===== src/rtl/zeta_addr_ctrl.sv =====
// zeta_addr_ctrl
// Zeta ROM address sequencer for the pipelined two-lane NTT. It follows every butterfly-pair
// beat through the stage pipeline. For each stage it issues the lane 0 / lane 1 zeta address
// together with a per-stage valid. It also flags frame completion and frame-sync errors.
//
// Ports
//   clk           rising-edge clock
//   rst_n         asynchronous active-low reset
//   in_valid_i    a butterfly pair (two butterflies) is sampled into stage 0 this cycle
//   in_first_i    qualifies in_valid_i; marks beat 0 of a frame
//   stage_valid_o stage s holds a beat whose zeta address is presented this cycle
//   rom_addr_o    rom_addr_o[l][k] = lane-l zeta address for stage k+1 (stage 0 has a fixed zeta)
//   frame_done_o  one-cycle pulse with the last beat of a frame at the final stage
//   busy_o        beats in flight or any stage counter nonzero
//   sync_err_o    sticky: in_first_i arrived while the stage-0 counter was not 0
//
// A beat sampled at edge E is processed by stage s at edge E + s*STAGE_LAT + 1. The outputs are
// registered at that edge. The ROM read is synchronous, so zeta data lags stage_valid_o by one
// cycle.

module zeta_addr_ctrl #(
    parameter int unsigned NTT_STAGE_CNT = 8,
    parameter int unsigned STAGE_LAT     = 3
) (
    input  logic                                                 clk,
    input  logic                                                 rst_n,
    input  logic                                                 in_valid_i,
    input  logic                                                 in_first_i,
    output logic [NTT_STAGE_CNT-1:0]                             stage_valid_o,
    output logic [1:0][NTT_STAGE_CNT-2:0][NTT_STAGE_CNT-2:0]     rom_addr_o,
    output logic                                                 frame_done_o,
    output logic                                                 busy_o,
    output logic                                                 sync_err_o
);

    // Counter width covers N/4 beats; address width covers N/2 butterflies.
    localparam int unsigned CW    = NTT_STAGE_CNT - 2;
    localparam int unsigned AW    = NTT_STAGE_CNT - 1;
    // Bit s*STAGE_LAT feeds stage s. The extra tap gives stage 0 its one-edge latency.
    localparam int unsigned SrLen = (NTT_STAGE_CNT - 1) * STAGE_LAT + 1;

    logic [SrLen-1:0]         vld_sr_q;
    logic [SrLen-1:0]         fst_sr_q;
    logic [NTT_STAGE_CNT-1:0] st_v;
    logic [NTT_STAGE_CNT-1:0] st_f;
    logic [NTT_STAGE_CNT-1:0] cnt_nz;
    logic                     last_beat;
    logic                     frame_done_q;
    logic                     sync_err_q;
    logic                     sync_err_d;

    // ------------------------------------------------------------------------------------------
    // Beat pipeline: valid and first tag travel together.
    // in_first_i without in_valid_i is dropped here.
    // ------------------------------------------------------------------------------------------
    always_ff @(posedge clk or negedge rst_n) begin
        if (!rst_n) begin
            vld_sr_q <= '0;
            fst_sr_q <= '0;
        end else begin
            vld_sr_q <= {vld_sr_q[SrLen-2:0], in_valid_i};
            fst_sr_q <= {fst_sr_q[SrLen-2:0], in_valid_i & in_first_i};
        end
    end

    // ------------------------------------------------------------------------------------------
    // Per-stage beat counter, valid register and lane addresses
    // ------------------------------------------------------------------------------------------
    for (genvar s = 0; s < NTT_STAGE_CNT; s++) begin : g_stage
        logic [CW-1:0] cnt_q;
        logic [CW-1:0] cnt_d;
        logic [CW-1:0] idx;
        logic          sv_q;

        assign st_v[s] = vld_sr_q[s*STAGE_LAT];
        assign st_f[s] = fst_sr_q[s*STAGE_LAT];

        // A first tag realigns this stage to beat 0, whatever the counter holds.
        assign idx = st_f[s] ? '0 : cnt_q;

        // Natural wrap at N/4 because the counter is exactly CW bits wide.
        always_comb begin
            cnt_d = cnt_q;
            if (st_v[s]) begin
                cnt_d = idx + CW'(1);
            end
        end

        always_ff @(posedge clk or negedge rst_n) begin
            if (!rst_n) begin
                cnt_q <= '0;
                sv_q  <= 1'b0;
            end else begin
                cnt_q <= cnt_d;
                sv_q  <= st_v[s];
            end
        end

        assign stage_valid_o[s] = sv_q;
        assign cnt_nz[s]        = |cnt_q;

        if (s > 0) begin : g_addr
            for (genvar l = 0; l < 2; l++) begin : g_lane
                logic [AW-1:0] bfly;
                logic [AW-1:0] addr_q;

                // Butterfly index b = 2*c + l. Stage s keeps its top s bits, zero-extended.
                assign bfly = {idx, 1'(l)};

                // The address holds while the stage is idle.
                always_ff @(posedge clk or negedge rst_n) begin
                    if (!rst_n) begin
                        addr_q <= '0;
                    end else if (st_v[s]) begin
                        addr_q <= bfly >> (AW - s);
                    end
                end

                assign rom_addr_o[l][s-1] = addr_q;
            end
        end

        if (s == NTT_STAGE_CNT - 1) begin : g_last
            assign last_beat = st_v[s] & (&idx);
        end
    end

    // ------------------------------------------------------------------------------------------
    // Frame status
    // ------------------------------------------------------------------------------------------
    // The stage-0 counter is checked where the tag is consumed. That is one edge after sampling,
    // so every earlier beat has already been counted.
    assign sync_err_d = sync_err_q | (st_v[0] & st_f[0] & cnt_nz[0]);

    always_ff @(posedge clk or negedge rst_n) begin
        if (!rst_n) begin
            frame_done_q <= 1'b0;
            sync_err_q   <= 1'b0;
        end else begin
            frame_done_q <= last_beat;
            sync_err_q   <= sync_err_d;
        end
    end

    assign frame_done_o = frame_done_q;
    assign sync_err_o   = sync_err_q;

    // Registered terms only. busy_o drops one cycle after the last beat leaves the final stage.
    assign busy_o = (|vld_sr_q) | (|stage_valid_o) | (|cnt_nz);

endmodule


===== config.mk =====
export PLATFORM = asap7
export DESIGN_NAME = zeta_addr_ctrl
export DESIGN_NICKNAME = d
export VERILOG_FILES = /design/src/rtl/zeta_addr_ctrl.sv
export SDC_FILE = /design/constraint.sdc
export NUM_CORES = 1
export LEC_CHECK = 0
export ABC_AREA = 1
export BUFFER_PORTS_ARGS = -buffer_cell BUFx2_ASAP7_75t_R
export CAP_MARGIN = 20
export CELL_PAD_IN_SITES_DETAIL_PLACEMENT = 1
export CELL_PAD_IN_SITES_GLOBAL_PLACEMENT = 1
export CORE_MARGIN = 2
export CORE_UTILIZATION = 26
export CORNER = WC
export CTS_BUF_LIST = BUFx8_ASAP7_75t_R
export CTS_CLUSTER_SIZE = 14
export DETAILED_ROUTE_END_ITERATION = 8
export GPL_ROUTABILITY_DRIVEN = 0
export PLACE_DENSITY_LB_ADDON = 0.05
export SLEW_MARGIN = 40
export SYNTH_ARGS = -nofsm -noshare
export SYNTH_HDL_FRONTEND = slang
export SYNTH_SLANG_ARGS = --single-unit

===== constraint.sdc =====
# times in ps, capacitances in fF
create_clock -name clk -period 370 [get_ports clk]
set_clock_uncertainty 5 [all_clocks]
set_input_delay 37 -clock clk [delete_from_list [all_inputs] [get_ports clk]]
set_output_delay 37 -clock clk [all_outputs]
set_load 5 [all_outputs]

==> impl_metrics.toml <==
[yosys]
synth_comb_area_leader = "simple AND/OR/NAND/NOR gates"
synthCells = 609
synth-compound-area-share = 0.107
yosys.area.top_type = "DFFASRHQNx1"
yosysMostFrequentCell = "DFFASRHQNx1"
yosys.area_share.adder = 0
synth_xor_area_frac = 0.0287
synth.distinct_cells = 37
synth_area_leaders = "DFFASRHQNx1, BUFx2, NAND2x1"
synth-simple-area-share = 0.211
yosysSeqAreaShare = 0.518
yosys-top-cells-count = "DFFASRHQNx1, INVx1, BUFx2, NAND2x1"
yosysTopAreaCellShare = 0.518
yosysWarnings = 1
ys_ff_latch = 123
synthFlopType = "DFFASRHQNx1"
async_flop_share = 1.00
avgSynthCellArea_um2 = 0.148
synth_area_um2 = 90.0

[critical_path]
arrival_ps = 386
end_kind = "output pin"
worstPathMaxFanout = 2
critPathKind = "flop to output pin"
required_ps = 328
start_kind = "flop"

[run_status]
status = "finished with violations"
violations = "negative setup slack"

[die]
die_area_um2 = 511
die_height_um = 22.6
core_um2 = 340
rows = 68
start_util = 0.265
io_pins = 113
die_w_um = 22.6

[power]
netSwitchingPower_mw = 0.348
p_comb_frac = 0.355
p_leak_nw = 980
p_sw_frac = 0.375
total_power_mw = 0.928
ir_drop_uv = 2070
power_density_nw_per_um2 = 8480
seq_power_share = 0.358
p_int_mw = 0.579
p_clk_frac = 0.288

[sta]
slew_headroom = 0.506
period_needed_ps = 428
hold_ws_ps = 3.40
maxSlewViolCount = 0
hold_violations = 0
setup_slack_ps = -58.4
rsz0062_at_grt = "true"
tightest_slew_ps = 158
period_share = 1.16
clock.fmax_ghz = 2.33
setup_violations = 2

[placement]
hpwl_um = 1590
placedCellCount = 942
place_area_um2 = 103
place_ws_ps = 15.9
portBuffers = 69

[clock_tree]
numCtsBuffers = 17
path_clk_slew_ps = 22
clock_sinks = 123
cts_buffer_depth = 2
cts_tree = "built"
root_buffer = "BUFx8"
htreeDepth = 4
insertion_delay_ps = 91

[detailed_routing]
via_per_inst = 5.49
routed_wl_um = 2050
drtIter0Drc = 116
antenna_left = 0
vias = 5483
drc = 0
post_drt_wl_per_cell_um = 2.06
firstDrtPassIters = 3

[finish]
antennaDiodeCount = 0
nFillCells = 1940
instances_no_fill = 999
multi_input_area_um2 = 31.2
final_cell_area_um2 = 110
drive_above_1_share = 0.293
ff_latch_area_um2 = 46.6
finalNetCount = 856
syn_to_final_growth_pct = 21.7

[global_route]
grt_max_degree = 42
overflow = 0
grt_pass1_wl_um = 3120
grt_pass1_vias = 5390
grt_usage = 0.0497

[flow_run]
maxCapViolCount = 0

[worst_hold_path]
hold_path_class = "input pin to async pin"
## worst max-delay path, stage by stage (launching register included)
cell and delay, ps:
DFFASRHQNx1 96, NAND2x1 31, NOR2x1 27, NAND2x1 27, NOR2x1 18, AND2x2 32
NAND3x1 21, BUFx3 43
## repair_timing
item	in CTS	in global routing
gates cloned	0	0
endpoints found under the setup margin	1	3
hold endpoints to repair	24	0
setup buffers	7	13
hold buffers	7	0
resized for setup	1	0
pin swaps	10	6
## sequential cells by signal (all words and copies together) (netlist names)
| register | count |
|---|---|
| sync_err_o | 1 |
| fst_sr_q | 22 |
| g_stage.g_addr.g_lane.addr_q | 28 |
| g_stage.sv_q | 1 |
| frame_done_o | 1 |
| g_stage.cnt_q | 48 |
| vld_sr_q | 22 |
## worst paths after layout
kind	start	endpoint	slack [ps]	depth (start not counted)
setup / recovery	g_stage[1].cnt_q[0]	busy_o	-58	7
hold / removal	rst_n	g_stage[3].cnt_q[0]	3	3
setup reg to reg	vld_sr_q[0]	g_stage[0].cnt_q[5]	-0.5	7
hold reg to reg	fst_sr_q[4]	fst_sr_q[5]	59	1
max in group asynchronous	rst_n	vld_sr_q[14]	288	3
min in group clk	in_first_i	fst_sr_q[0]	20	4
## metrics by stage
| step | utilization | TNS (ps) |
|---|---|---|
| after global placement | 0.304 | 0 |
| after CTS | 0.319 | -86.6 |
| after detailed placement | 0.304 | 0 |
| after floorplan | - | 0 |
| final | 0.322 | -58.8 |
| after global routing | 0.322 | -118 |
## cell type report
class | instances | share of cell area
tie cells | 166 | 0.0663
flip-flops and latches | 123 | 0.426
well taps | 136 | 0.0362
clock inverters | 10 | 0.00572
inverters | 112 | 0.0494
multi-input cells | 285 | 0.285
clock buffers | 20 | 0.0320
repair buffers | 147 | 0.0999
## kinds of logic (layout without fill, tap and decap cells)
| group | count (synthesis) | after routing |
|---|---|---|
| buffers and inverters | 199 | 289 |
| and+or+nand+nor | 175 | 175 |
| DFF | 123 | 123 |
| AOI/OAI and AO/OA | 94 | 94 |
| xor gates and xnor gates | 16 | 16 |
| other | 2 | 166 |
## cell usage in the layout, fill, tap and decap left out, types with 2 or more instances in the layout
master | netlist | layout
NAND3x2 | 5 | 5
BUFx5 | 0 | 2
TIELOx1 | 1 | 43
OAI21x1 | 9 | 9
NOR3x1 | 3 | 3
BUFx3 | 4 | 4
NOR2x2 | 13 | 13
DFFASRHQNx1 | 123 | 123
AOI21x1 | 13 | 13
XOR2x2 | 9 | 9
NAND2x1 | 54 | 54
INVx8 | 2 | 2
AO22x1 | 7 | 7
AND2x4 | 3 | 3
BUFx8 | 0 | 20
INVx3 | 2 | 5
BUFx2 | 80 | 140
AND3x1 | 13 | 13
OA21x2 | 11 | 11
AND4x1 | 5 | 5
INVx2 | 7 | 11
INVx1 | 98 | 100
TIEHIx1 | 1 | 123
NOR2x1 | 49 | 49
XNOR2x2 | 6 | 6
AND2x2 | 12 | 12
OAI22x1 | 5 | 5
NOR3x2 | 4 | 4
INVx4 | 2 | 3
OR3x1 | 4 | 4
NAND3x1 | 7 | 7
AO21x1 | 49 | 49
## power by group through the flow
stage | Combinational [mW] | Sequential [mW] | Clock (mW)
global route | 0.349 | 0.336 | 0.285
CTS | 0.324 | 0.334 | 0.275
detailed placement | 0.318 | 0.339 | 0
finish | 0.329 | 0.332 | 0.267
floorplan | 0.247 | 0.348 | 0
global placement | 0.317 | 0.339 | 0
## metal layers
layer | GRT usage | wire [um] | vias up
M1 | - | - | 2101
M5 | 0.0168 | 86 | 0
M7 | 0 | 0 | -
M3 | 0.100 | 1020 | 195
M2 | 0.104 | 807 | 3105
M4 | 0.0217 | 138 | 82
M6 | 0 | 0 | 0
Power figures use the tool's default switching activity.
